File: src/rtl/serial_subtractor.sv
// serial_subtractor
//   Bit-serial subtractor computing diff = a - b (mod 2^WIDTH), LSB first,
//   one bit per clock through a single full-subtractor cell and a borrow flop.
//   Operands and results move through valid/ready handshakes.
//
// Ports
//   clk         sole clock, rising edge
//   rst         synchronous reset, active-high
//   in_valid    operand pair valid
//   in_ready    block can accept operands (IDLE only)
//   a, b        minuend / subtrahend, sampled on the input handshake
//   out_valid   result valid (DONE only)
//   out_ready   downstream accepts the result
//   diff        (a - b) mod 2^WIDTH
//   borrow_out  final borrow, 1 when a < b unsigned
//   overflow    signed overflow of the subtraction
//   busy        high while an operation is in flight (RUN or DONE)
module serial_subtractor #(
  parameter int WIDTH = 8
) (
  input  logic             clk,
  input  logic             rst,
  input  logic             in_valid,
  output logic             in_ready,
  input  logic [WIDTH-1:0] a,
  input  logic [WIDTH-1:0] b,
  output logic             out_valid,
  input  logic             out_ready,
  output logic [WIDTH-1:0] diff,
  output logic             borrow_out,
  output logic             overflow,
  output logic             busy
);

  localparam int CW = (WIDTH > 1) ? $clog2(WIDTH) : 1;
  localparam logic [CW-1:0] LAST_CNT = CW'(WIDTH - 1);

  typedef enum logic [1:0] {
    ST_IDLE = 2'd0,
    ST_RUN  = 2'd1,
    ST_DONE = 2'd2
  } state_t;

  state_t           state_r;
  state_t           state_nxt_s;
  logic [WIDTH-1:0] a_sh_r;
  logic [WIDTH-1:0] b_sh_r;
  logic [WIDTH-1:0] res_r;
  logic [WIDTH-1:0] res_nxt_s;
  logic [CW-1:0]    cnt_r;
  logic             br_r;
  logic             overflow_r;
  logic             d_s;
  logic             br_nxt_s;
  logic             ovf_s;
  logic             last_bit_s;

  // Full-subtractor difference bit.
  function automatic logic fs_diff(input logic a_bit, input logic b_bit, input logic br_in);
    return a_bit ^ b_bit ^ br_in;
  endfunction

  // Full-subtractor borrow out.
  function automatic logic fs_borrow(input logic a_bit, input logic b_bit, input logic br_in);
    return (~a_bit & b_bit) | (~(a_bit ^ b_bit) & br_in);
  endfunction

  // Single full-subtractor cell acting on the current operand LSBs.
  always_comb begin
    d_s        = fs_diff(a_sh_r[0], b_sh_r[0], br_r);
    br_nxt_s   = fs_borrow(a_sh_r[0], b_sh_r[0], br_r);
    // On the final bit the operand LSBs are the sign bits and d_s is the result sign.
    ovf_s      = (a_sh_r[0] ^ b_sh_r[0]) & (d_s ^ a_sh_r[0]);
    last_bit_s = (cnt_r == LAST_CNT);
  end

  // Result bits enter from the MSB side so the first computed bit ends at bit 0.
  generate
    if (WIDTH == 1) begin : g_res_w1
      assign res_nxt_s = d_s;
    end else begin : g_res_wn
      assign res_nxt_s = {d_s, res_r[WIDTH-1:1]};
    end
  endgenerate

  // State register.
  always_ff @(posedge clk) begin
    if (rst) begin
      state_r <= ST_IDLE;
    end else begin
      state_r <= state_nxt_s;
    end
  end

  // Next-state logic; handshakes depend only on registered state.
  always_comb begin
    state_nxt_s = state_r;
    case (state_r)
      ST_IDLE: begin
        if (in_valid) begin
          state_nxt_s = ST_RUN;
        end else begin
          state_nxt_s = ST_IDLE;
        end
      end
      ST_RUN: begin
        if (last_bit_s) begin
          state_nxt_s = ST_DONE;
        end else begin
          state_nxt_s = ST_RUN;
        end
      end
      ST_DONE: begin
        if (out_ready) begin
          state_nxt_s = ST_IDLE;
        end else begin
          state_nxt_s = ST_DONE;
        end
      end
      default: begin
        state_nxt_s = ST_IDLE;
      end
    endcase
  end

  // Datapath: operand shifters, result shifter, bit counter, borrow and overflow.
  // The result shifter doubles as the diff output register and the borrow flop
  // as borrow_out; both are don't-care outside DONE and frozen in DONE.
  always_ff @(posedge clk) begin
    if (rst) begin
      a_sh_r     <= '0;
      b_sh_r     <= '0;
      res_r      <= '0;
      cnt_r      <= '0;
      br_r       <= 1'b0;
      overflow_r <= 1'b0;
    end else begin
      case (state_r)
        ST_IDLE: begin
          if (in_valid) begin
            a_sh_r <= a;
            b_sh_r <= b;
            cnt_r  <= '0;
            br_r   <= 1'b0;
          end
        end
        ST_RUN: begin
          a_sh_r <= a_sh_r >> 1;
          b_sh_r <= b_sh_r >> 1;
          res_r  <= res_nxt_s;
          cnt_r  <= cnt_r + CW'(1);
          br_r   <= br_nxt_s;
          if (last_bit_s) begin
            overflow_r <= ovf_s;
          end
        end
        default: begin
        end
      endcase
    end
  end

  assign in_ready   = (state_r == ST_IDLE);
  assign out_valid  = (state_r == ST_DONE);
  assign busy       = (state_r != ST_IDLE);
  assign diff       = res_r;
  assign borrow_out = br_r;
  assign overflow   = overflow_r;

endmodule
File: config.mk
export PLATFORM = ihp-sg13g2
export DESIGN_NAME = serial_subtractor
export DESIGN_NICKNAME = d
export VERILOG_FILES = /design/src/rtl/serial_subtractor.sv
export SDC_FILE = /design/constraint.sdc
export NUM_CORES = 1
export LEC_CHECK = 0
export BUFFER_PORTS_ARGS = -buffer_cell sg13g2_buf_1
export CAP_MARGIN = 20
export CORE_MARGIN = 30
export CORE_UTILIZATION = 50
export CTS_CLUSTER_SIZE = 8
export DETAILED_ROUTE_END_ITERATION = 7
export GPL_TIMING_DRIVEN = 0
export PLACE_DENSITY_LB_ADDON = 0.12
export SKIP_CTS_REPAIR_TIMING = 1
export SYNTH_ARGS = -nofsm -noshare
export SYNTH_HDL_FRONTEND = slang
export SYNTH_SLANG_ARGS = --single-unit
export TNS_END_PERCENT = 50
File: constraint.sdc
create_clock -name clk -period 1.6 [get_ports clk]
set_input_delay 0.32 -clock clk [delete_from_list [all_inputs] [get_ports clk]]
set_output_delay 0.32 -clock clk [all_outputs]
set_load 0.02 [all_outputs]
==> flow_summary_export.csv, run 1 <==
group,metric,value,unit
status,status,"finished clean",
detailed_routing,drt-total-wl,5668,um
logic_synthesis,synth-compound-area-share,0.2006,
logic_synthesis,syn-mean-instance-area,16.33,um^2
logic_synthesis,synthDistinctLibCells,25,
cts,cts.root.buffer_cell,"sg13g2_buf_4",
logic_synthesis,cell_with_the_most_instances_after_synthesis,"sg13g2_dfrbpq_1",
logic_synthesis,synth-warning-count,1,
cells_and_area,finalNetCount,279,
detailed_routing,drt_iter0_drc,105,
floorplanning,core_area,5412,um^2
sta,finalCriticalPeriod,1.381,ns
sta,setup_viol_count_final,0,
logic_synthesis,yosys.area_share.simple,0.1759,
logic_synthesis,synth_largest_area_cell,"sg13g2_dfrbpq_1",
sta,max_slew_headroom,0.8556,
critical_path,worst_setup_path_start_kind,"register",
logic_synthesis,syn-cell-area,2858,um^2
placement,placed_cells_incl_taps,248,
placement,routabilityCongestion,0.4827,
power_and_ir_drop,vdd.ir_drop.worst,4409,uV
sta,finalCritPeriodShare,0.8632,
cells_and_area,n_antenna_cell,0,
floorplanning,die_area,18390,um^2
cts,htreeDepth,3,
flow_run,max_cap_viol_count,0,
grt,grtUsageTotal,0.04401,
critical_path,slowest_delay,0.23,ns
floorplanning,i_o_pin_count,33,
logic_synthesis,yosys-top-cells-area,"sg13g2_dfrbpq_1, sg13g2_a221oi_1, sg13g2_o21ai_1",
floorplanning,die_height,135.6,um
critical_path,cp-end-kind,"output port",
critical_path,worst_path_dominant_cell_family,"buffers and inverters",
sta,max_fanout_violation_count,0,
logic_synthesis,synth-seq-cells,31,
power_and_ir_drop,fin_total_pwr,1633,uW
floorplanning,placement_rows,19,
grt,grt_first_pass_wirelength,8812,um
detailed_routing,metal4WireLength,204,um
detailed_routing,route.antenna.remaining_nets,0,
power_and_ir_drop,clockPowerShare,0.231,
cts,cts.path.max_buffers,2,
floorplanning,floorplan.tapcells,0,
logic_synthesis,synth.area.mux_share,0.006349,
floorplanning,chipWidth,135.6,um
critical_path,crit_chain,"buf_4 -> buf_1 -> nor2b_1 -> buf_1",
min_path,worstHoldPathType,"in -> reg",
logic_synthesis,postSynthCellCount,175,
logic_synthesis,synth_commonest_cells,"sg13g2_dfrbpq_1, sg13g2_o21ai_1, sg13g2_inv_1, sg13g2_nand2_1, sg13g2_nand2b_1",
placement,port-buffer-count,32,
logic_synthesis,synth_seq_area_share,0.5314,
cells_and_area,multi_input_comb_area,1109,um^2
cells_and_area,post_route_cells_drive_above_1_share,0.06977,
critical_path,path_max_fanout,8,
critical_path,critPathBufInv,3,
cells_and_area,area.growth.synth_to_final,23.30,%
sta,rsz0062_at_grt,"no",
power_and_ir_drop,combinationalPowerShare,0.086,
detailed_routing,routedWlPerCell,21.97,um
grt,first_global_vias,1410,
logic_synthesis,synth_comb_area_leader,"compound AO/OA/AOI/OAI gates",
cells_and_area,final.fill_count,284,
cts,insertion_delay,0.21,ns
power_and_ir_drop,static-leakage-power,0.1329,uW
critical_path,startpoint,"state_r[1]",
grt,grt_start_max_net_pins,9,
cells_and_area,ff_latch_area,1519,um^2
sta,final_max_slew_viol_count,0,
logic_synthesis,synthDominantCellAreaShare,0.5314,
cts,clk_pin_slew,0.04,ns
sta,final-hold-violation-count,0,
sta,timing.clock.skew,0.003664,ns
power_and_ir_drop,power.net_switching,268.2,uW
detailed_routing,first_pass_iters,4,
detailed_routing,route.layer.metal2.wl,3277,um
cts,tritoncts,"done",
critical_path,cp_data_required_time,1.28,ns
grt,gr-total-overflow,0,
sta,tns,0,ns
critical_path,path_class,"reg -> out",
logic_synthesis,synthFlopType,"sg13g2_dfrbpq_1",
placement,detailed_place_hpwl,4693,um
critical_path,critical_path_arrival,1.06,ns
power_and_ir_drop,internal_power,1365,uW
critical_path,timing.critical_path.slowest_stage_cell,"sg13g2_dfrbpq_1",
detailed_routing,via_count,1426,
grt,grt_antenna_before_repair,0,
floorplanning,initial_utilization,0.5280,
detailed_routing,dr_wl_metal3,2186,um
power_and_ir_drop,seqPwrFrac,0.682,
power_and_ir_drop,p_per_area,463.4,nW/um^2
min_path,min_from,"a[7]",
cts,clock_sink_count,31,
detailed_routing,via_per_inst,5.527,
detailed_routing,drcViolationCount,0,
critical_path,crit-reg2reg-launch,"state_r[0]",
logic_synthesis,synth_xor_xnor_area_share,0.005079,
power_and_ir_drop,power_switching_share,0.1642,
critical_path,cp_common_cell,"sg13g2_buf_1",
sta,timing_worst_slew_pin_value,0.3621,ns
cells_and_area,final_cell_count_without_fillers,258,
cts,number_of_clock_buffers_inserted_by_tritoncts,9,
sta,achievable-frequency,0.7241,GHz
==> state kept, by name (all words and copies together), names as in the netlist <==
name / flops
borrow_out: 1
diff: 8
b_sh_r: 8
a_sh_r: 8
state_r: 2
overflow: 1
cnt_r: 3
==> logic make-up (layout without fill, tap and decap cells) <==
family	after synthesis	in the layout
other	1	31
AO/OA/AOI/OAI	54	54
AND/OR/NAND/NOR	57	57
XOR/XNOR	1	1
buffers and inverters	30	83
flip-flops	31	31
multiplexers	1	1
==> routing by layer <==
| metal | GRT usage | part of all wire | up-vias |
|---|---|---|---|
| Metal5 | 0 | 0 | - |
| Metal4 | 0 | 0.036 | 0 |
| Metal3 | 0.06384 | 0.39 | 34 |
| Metal2 | 0.1184 | 0.58 | 630 |
| Metal1 | - | - | 762 |
==> path summary, 6_finish.rpt <==
path | slack (ns) | cells past startpoint | endpoint
max | 0.22 | 4 | out_valid
min | 0.29 | 3 | a_sh_r[7]
max reg2reg | 0.37 | 7 | b_sh_r[2]
min reg2reg | 0.30 | 2 | diff[0]
==> worst register-to-register path: stages (launching register included) <==
cell             delay [ns]
sg13g2_dfrbpq_1        0.25
sg13g2_buf_4           0.14
sg13g2_buf_1           0.15
sg13g2_buf_2           0.13
sg13g2_buf_1           0.18
sg13g2_nand2b_1        0.11
sg13g2_o21ai_1         0.05
sg13g2_a221oi_1        0.09
==> stage by stage <==
stage / cell area [um^2] / setup WS (ns) / hold slack [ns] / util
finish: 3524 / 0.2189 / 0.2930 / 0.6510
global route: 3524 / 0.1359 / 0.2760 / 0.6510
global placement: 3308 / 0.4829 / 0.2852 / 0.6111
CTS: 3524 / 0.2061 / 0.2771 / 0.6510
floorplan: 3075 / 0.6093 / 0.2782 / -
detailed placement: 3387 / 0.2731 / 0.2930 / 0.6259
==> power by group through the flow <==
stage	clock, uW	combinational [uW]	sequential [uW]
CTS	392	140	1110
floorplan	0	95.0	1120
finish	378	141	1110
global route	423	156	1120
detailed placement	0	139	1130
global placement	0	129	1120
==> placed cells by master (no fill, tap or decap), drive strengths merged, types with 2 or more instances in the layout <==
cell     n
buf     62
dfrbpq  31
tiehi   31
o21ai   23
inv     21
nand2b  19
nand2   17
a221oi  15
a21oi   15
nor2b    8
nand3    4
nor2     2
nand4    2
or2      2
==> layout make-up <==
type,count,share of cell area
timing repair buffer,43,0.08857
clock inverter,1,0.001545
multi-input combinational,113,0.3146
clock buffer,9,0.03708
sequential,31,0.4310
tie,31,0.06385
inverter,20,0.03244
buffer,10,0.03090
No activity file was read; power rests on OpenSTA's default activity.
==> inputs of run 2 (changes only) <==
CELL_PAD_IN_SITES_DETAIL_PLACEMENT = 1   (was not set)
CELL_PAD_IN_SITES_GLOBAL_PLACEMENT = 1   (was not set)
CORE_UTILIZATION = 39   (was 50)
clock period = 1.15 ns   (was 1.6 ns; I/O delays follow)
==> run 2 against run 1 <==
Against the previous run: worst hold slack got worse by 0.099 ns; routed wire length rose by 11%; die area rose by 15%; non-clock buffer count rose by 6; worst setup slack got worse by 0.17 ns; global-route usage fell by 0.23 points; utilization fell by 14 points; clock skew rose by 0.0014 ns; power rose by 41%; sequential power rose by 40%; first-iteration DRC count rose by 9.5%; design area rose by 2.6%; largest power group unchanged; highest routed layer unchanged.
==> flow_summary_export.csv, run 2 (synthesized netlist as in run 1, its figures left out) <==
group,metric,value,unit
sta,achievable-frequency,0.9046,GHz
floorplanning,die_height,145.6,um
critical_path,critical_path_arrival,0.88,ns
cells_and_area,layout.core_utilization,0.5118,
detailed_routing,route.antenna.remaining_nets,0,
power_and_ir_drop,static-leakage-power,0.2050,uW
sta,max_fanout_violation_count,0,
flow_run,max_cap_viol_count,0,
cts,tritoncts,"done",
cells_and_area,finalNetCount,285,
status,status,"finished clean",
floorplanning,i_o_pin_count,33,
critical_path,cp_data_required_time,0.92,ns
floorplanning,core_area,7065,um^2
cells_and_area,area.growth.synth_to_final,26.54,%
detailed_routing,drcViolationCount,0,
placement,detailed_place_hpwl,4884,um
sta,finalCriticalPeriod,1.105,ns
grt,grt_antenna_before_repair,0,
critical_path,r2r_setup_slack,0.06,ns
min_path,worstHoldPathType,"in -> reg",
sta,final_max_slew_viol_count,0,
cells_and_area,final.fill_count,503,
detailed_routing,via_per_inst,5.379,
sta,finalCritPeriodShare,0.9612,
cts,clk_pin_slew,0.04,ns
power_and_ir_drop,seqPwrFrac,0.675,
sta,timing.clock.skew,0.005089,ns
critical_path,path_max_fanout,8,
cts,cts.path.max_buffers,2,
sta,final.setup.worst_slack,0.04457,ns
floorplanning,chipWidth,145.6,um
floorplanning,floorplan.tapcells,0,
cells_and_area,final_cell_mix,"sg13g2_buf_1, sg13g2_tiehi, sg13g2_dfrbpq_1",
placement,placed_cells_incl_taps,248,
grt,grt_first_pass_wirelength,9820,um
placement,port-buffer-count,32,
cts,htreeDepth,3,
detailed_routing,first_pass_iters,4,
sta,hold_slack,0.1942,ns
cts,cts.root.buffer_cell,"sg13g2_buf_4",
grt,grtUsageTotal,0.04176,
cells_and_area,final_cell_count_without_fillers,264,
grt,grt_start_max_net_pins,9,
floorplanning,die_area,21200,um^2
power_and_ir_drop,power.net_switching,392.4,uW
cells_and_area,post_route_cells_drive_above_1_share,0.1098,
grt,first_global_vias,1533,
power_and_ir_drop,fin_total_pwr,2299,uW
critical_path,worst_setup_path_start_kind,"register",
placement,routabilityCongestion,0.5013,
cells_and_area,most_common_library_cell_in_the_layout_ignoring_fill_and_taps,"sg13g2_buf_1",
cts,number_of_clock_buffers_inserted_by_tritoncts,9,
detailed_routing,drt_iter0_drc,115,
power_and_ir_drop,clockPowerShare,0.234,
floorplanning,initial_utilization,0.4045,
detailed_routing,routedWlPerCell,23.78,um
cts,insertion_delay,0.22,ns
sta,final-hold-violation-count,0,
sta,setup_viol_count_final,0,
critical_path,cp-end-kind,"output port",
sta,timing_worst_slew_pin_value,0.3101,ns
critical_path,path_class,"reg -> out",
detailed_routing,drt-total-wl,6279,um
power_and_ir_drop,p_per_area,635.8,nW/um^2
power_and_ir_drop,internal_power,1907,uW
power_and_ir_drop,combinationalPowerShare,0.091,
power_and_ir_drop,vdd.ir_drop.worst,5896,uV
floorplanning,placement_rows,22,
sta,max_slew_headroom,0.8763,
detailed_routing,via_count,1420,
cts,clock_sink_count,31,
cells_and_area,n_antenna_cell,0,
grt,gr-total-overflow,0,
placement,preCtsSetupSlack,-0.1244,ns
power_and_ir_drop,power_switching_share,0.1707,
[run 2: cell types whose count changed in the layout (fill, tap and decap cells not counted), sizes merged]
cell,previous run,this run
buf,62,68
[run 2: cell type report]
cell class                      count  area, um^2  share of cell area
Sequential cell                    31        1522              0.4210
Clock buffer                        9       130.6             0.03613
Tie cell                           31       225.0             0.06222
Buffer                             10       108.9             0.03011
Inverter                           20       114.3             0.03161
Multi-Input combinational cell    113        1116              0.3086
Clock inverter                      1       5.443            0.001505
Timing Repair Buffer               49       393.7              0.1089
[run 2: layer usage]
layer	vias up	wire length, um	global-route usage
Metal1	778	-	-
Metal2	626	3607	0.1087
Metal3	16	2577	0.06338
Metal4	0	94	0
Metal5	-	0	0
[run 2: path summary, 6_finish.rpt]
path,from,to,cells after the start
setup / recovery,state_r[0],busy,5
hold / removal,b[7],b_sh_r[7],3
setup reg to reg,state_r[1],b_sh_r[4],7
hold reg to reg,b_sh_r[3],b_sh_r[3],2
[run 2: per-stage QoR]
| stage | TNS, ns | instance area, um^2 |
|---|---|---|
| 2_1_floorplan | 0 | 3075 |
| 4_1_cts | -1.088 | 3524 |
| 3_5_place_dp | -1.111 | 3387 |
| 6_report | 0 | 3616 |
| 3_3_place_gp | 0 | 3308 |
| 5_1_grt | -0.02723 | 3616 |
[run 2: power groups by stage]
stage	Sequential [uW]	Combinational (uW)	Clock, uW
floorplan	1560	132	0
global placement	1560	188	0
detailed placement	1570	199	0
CTS	1550	200	559
global route	1560	235	600
finish	1550	209	539
[run 2: worst max-delay path, stage by stage (launching register included)]
cell and delay (ns):
sg13g2_dfrbpq_2 0.22, sg13g2_buf_4 0.11, sg13g2_buf_4 0.12, sg13g2_nor2_2 0.06, sg13g2_inv_1 0.04, sg13g2_buf_2 0.10
==> inputs of run 3 (changes only) <==
--- a/config.mk
+++ b/config.mk
@@ -16,2 +16,3 @@
 export GPL_TIMING_DRIVEN = 0
+export HOLD_SLACK_MARGIN = 0.08
 export PLACE_DENSITY_LB_ADDON = 0.12
==> constraint.sdc (replaced) <==
create_clock -name clk -period 1.15 [get_ports clk]
set_input_delay 0.115 -clock clk [delete_from_list [all_inputs] [get_ports clk]]
set_output_delay 0.115 -clock clk [all_outputs]
set_load 0.02 [all_outputs]
==> run 3 against run 2 <==
Against the previous run: routed wire length shrank 0.86%; design area shrank 0.45%; power barely moved; worst hold slack got worse by 0.097 ns; clock power barely moved; register-to-register slack better by 0.02 ns; fmax grew 1.3%; worst setup slack better by 0.014 ns; critical path depth down 1; sequential share of layout area rose by 0.14 points; critical path type unchanged; critical endpoint is now out_valid; largest power group unchanged.
==> flow_summary_export.csv, run 3 (synthesized netlist as in run 1, its figures left out) <==
group,metric,value,unit
cts,insertion_delay,0.22,ns
sta,finalCritPeriodShare,0.9487,
critical_path,path_class,"reg -> out",
grt,grtUsageTotal,0.04176,
power_and_ir_drop,p_per_area,638.5,nW/um^2
critical_path,crit_chain,"buf_4 -> buf_2 -> nor2b_1 -> buf_2",
grt,grt_start_max_net_pins,9,
cts,clock_sink_count,31,
sta,setup_viol_count_final,0,
sta,tns,0,ns
critical_path,cp-end-kind,"output port",
detailed_routing,drt_iter0_drc,102,
cts,clk_pin_slew,0.04,ns
floorplanning,placement_rows,22,
min_path,worstHoldPathType,"in -> reg",
grt,gr-total-overflow,0,
cts,cts.root.buffer_cell,"sg13g2_buf_4",
sta,finalCriticalPeriod,1.091,ns
cells_and_area,layout.core_utilization,0.5095,
critical_path,cp_common_cell,"sg13g2_buf_2",
critical_path,critical_path_arrival,0.98,ns
detailed_routing,drcViolationCount,0,
status,status,"finished clean",
detailed_routing,route.antenna.remaining_nets,0,
critical_path,slowest_delay,0.23,ns
cells_and_area,multi_input_comb_area,1112,um^2
placement,placedInstanceArea,3387,um^2
floorplanning,initial_utilization,0.4045,
cts,cts.path.max_buffers,2,
sta,final-hold-violation-count,0,
flow_run,max_cap_viol_count,0,
critical_path,worst_setup_path_start_kind,"register",
sta,timing_worst_slew_pin_value,0.3132,ns
critical_path,timing.critical_path.slowest_stage_cell,"sg13g2_dfrbpq_1",
placement,routabilityCongestion,0.5013,
placement,detailed_place_hpwl,4884,um
cells_and_area,area.growth.synth_to_final,25.97,%
power_and_ir_drop,fin_total_pwr,2298,uW
detailed_routing,drt-total-wl,6225,um
cells_and_area,finalNetCount,285,
detailed_routing,via_count,1412,
cells_and_area,n_antenna_cell,0,
sta,timing.clock.skew,0.005075,ns
power_and_ir_drop,vdd.ir_drop.worst,4646,uV
sta,max_fanout_violation_count,0,
detailed_routing,via_per_inst,5.348,
floorplanning,core_area,7065,um^2
floorplanning,floorplan.tapcells,0,
cells_and_area,finalInstanceArea,3600,um^2
detailed_routing,first_pass_iters,4,
floorplanning,die_height,145.6,um
sta,achievable-frequency,0.9166,GHz
cells_and_area,most_common_library_cell_in_the_layout_ignoring_fill_and_taps,"sg13g2_buf_1",
critical_path,path_max_fanout,8,
grt,grt_antenna_before_repair,0,
floorplanning,die_area,21200,um^2
cts,tritoncts,"done",
cells_and_area,final.fill_count,506,
power_and_ir_drop,static-leakage-power,0.2051,uW
grt,first_global_vias,1533,
cells_and_area,ff_latch_area,1520,um^2
cts,htreeDepth,3,
cells_and_area,final_cell_mix,"sg13g2_buf_1, sg13g2_tiehi, sg13g2_dfrbpq_1",
floorplanning,chipWidth,145.6,um
floorplanning,i_o_pin_count,33,
placement,port-buffer-count,32,
sta,rsz0062_at_grt,"yes",
cts,number_of_clock_buffers_inserted_by_tritoncts,9,
cells_and_area,post_route_cells_drive_above_1_share,0.09470,
sta,max_slew_headroom,0.8751,
detailed_routing,routedWlPerCell,23.58,um
grt,grt_first_pass_wirelength,9820,um
sta,final_max_slew_viol_count,0,
critical_path,cp_data_required_time,1.03,ns
==> run 3: through the flow <==
stage / setup slack [ns] / cells / hold WS, ns
final: 0.05899 / 264 / 0.09764
after floorplan: 0.3080 / 205 / 0.2289
after detailed placement: -0.08584 / 248 / 0.2960
after CTS: -0.09916 / 258 / 0.06982
after global routing: -0.02081 / 264 / 0.09885
after global placement: 0.1784 / 237 / 0.2923
==> run 3: power breakdown <==
| part | switching (uW) | internal, uW | total [uW] |
|---|---|---|---|
| sequential | 24.4 | 1530 | 1550 |
| clock | 250 | 288 | 538 |
| combinational | 117 | 92.6 | 209 |
| total | 391 | 1910 | 2300 |
==> run 3: path summary, 6_finish.rpt <==
| kind | from | to | slack [ns] | cells past startpoint |
|---|---|---|---|---|
| max | state_r[1] | out_valid | 0.06 | 4 |
| min | out_ready | state_r[1] | 0.1 | 3 |
| max reg2reg | state_r[0] | a_sh_r[5] | 0.08 | 7 |
| min reg2reg | b_sh_r[3] | b_sh_r[3] | 0.30 | 2 |
==> run 3: cell type report <==
type / instances / area share
Clock buffer: 9 / 0.03629
Clock inverter: 1 / 0.001512
Multi-Input combinational cell: 113 / 0.3090
Buffer: 10 / 0.03024
Sequential cell: 31 / 0.4224
Tie cell: 31 / 0.06250
Timing Repair Buffer: 49 / 0.1064
Inverter: 20 / 0.03175
==> run 3: layer usage <==
metal | up-vias | track usage | wire (um)
Metal4 | 0 | 0 | 111
Metal3 | 15 | 0.06338 | 2601
Metal1 | 779 | - | -
Metal2 | 618 | 0.1087 | 3512
Metal5 | - | 0 | 0
==> run 3: worst max-delay path: cells and delay by family, from the launching register on <==
family,cells,cell delay [ns]
and+or+nand+nor,1,0.14
DFF,1,0.23
buffers and inverters,3,0.39
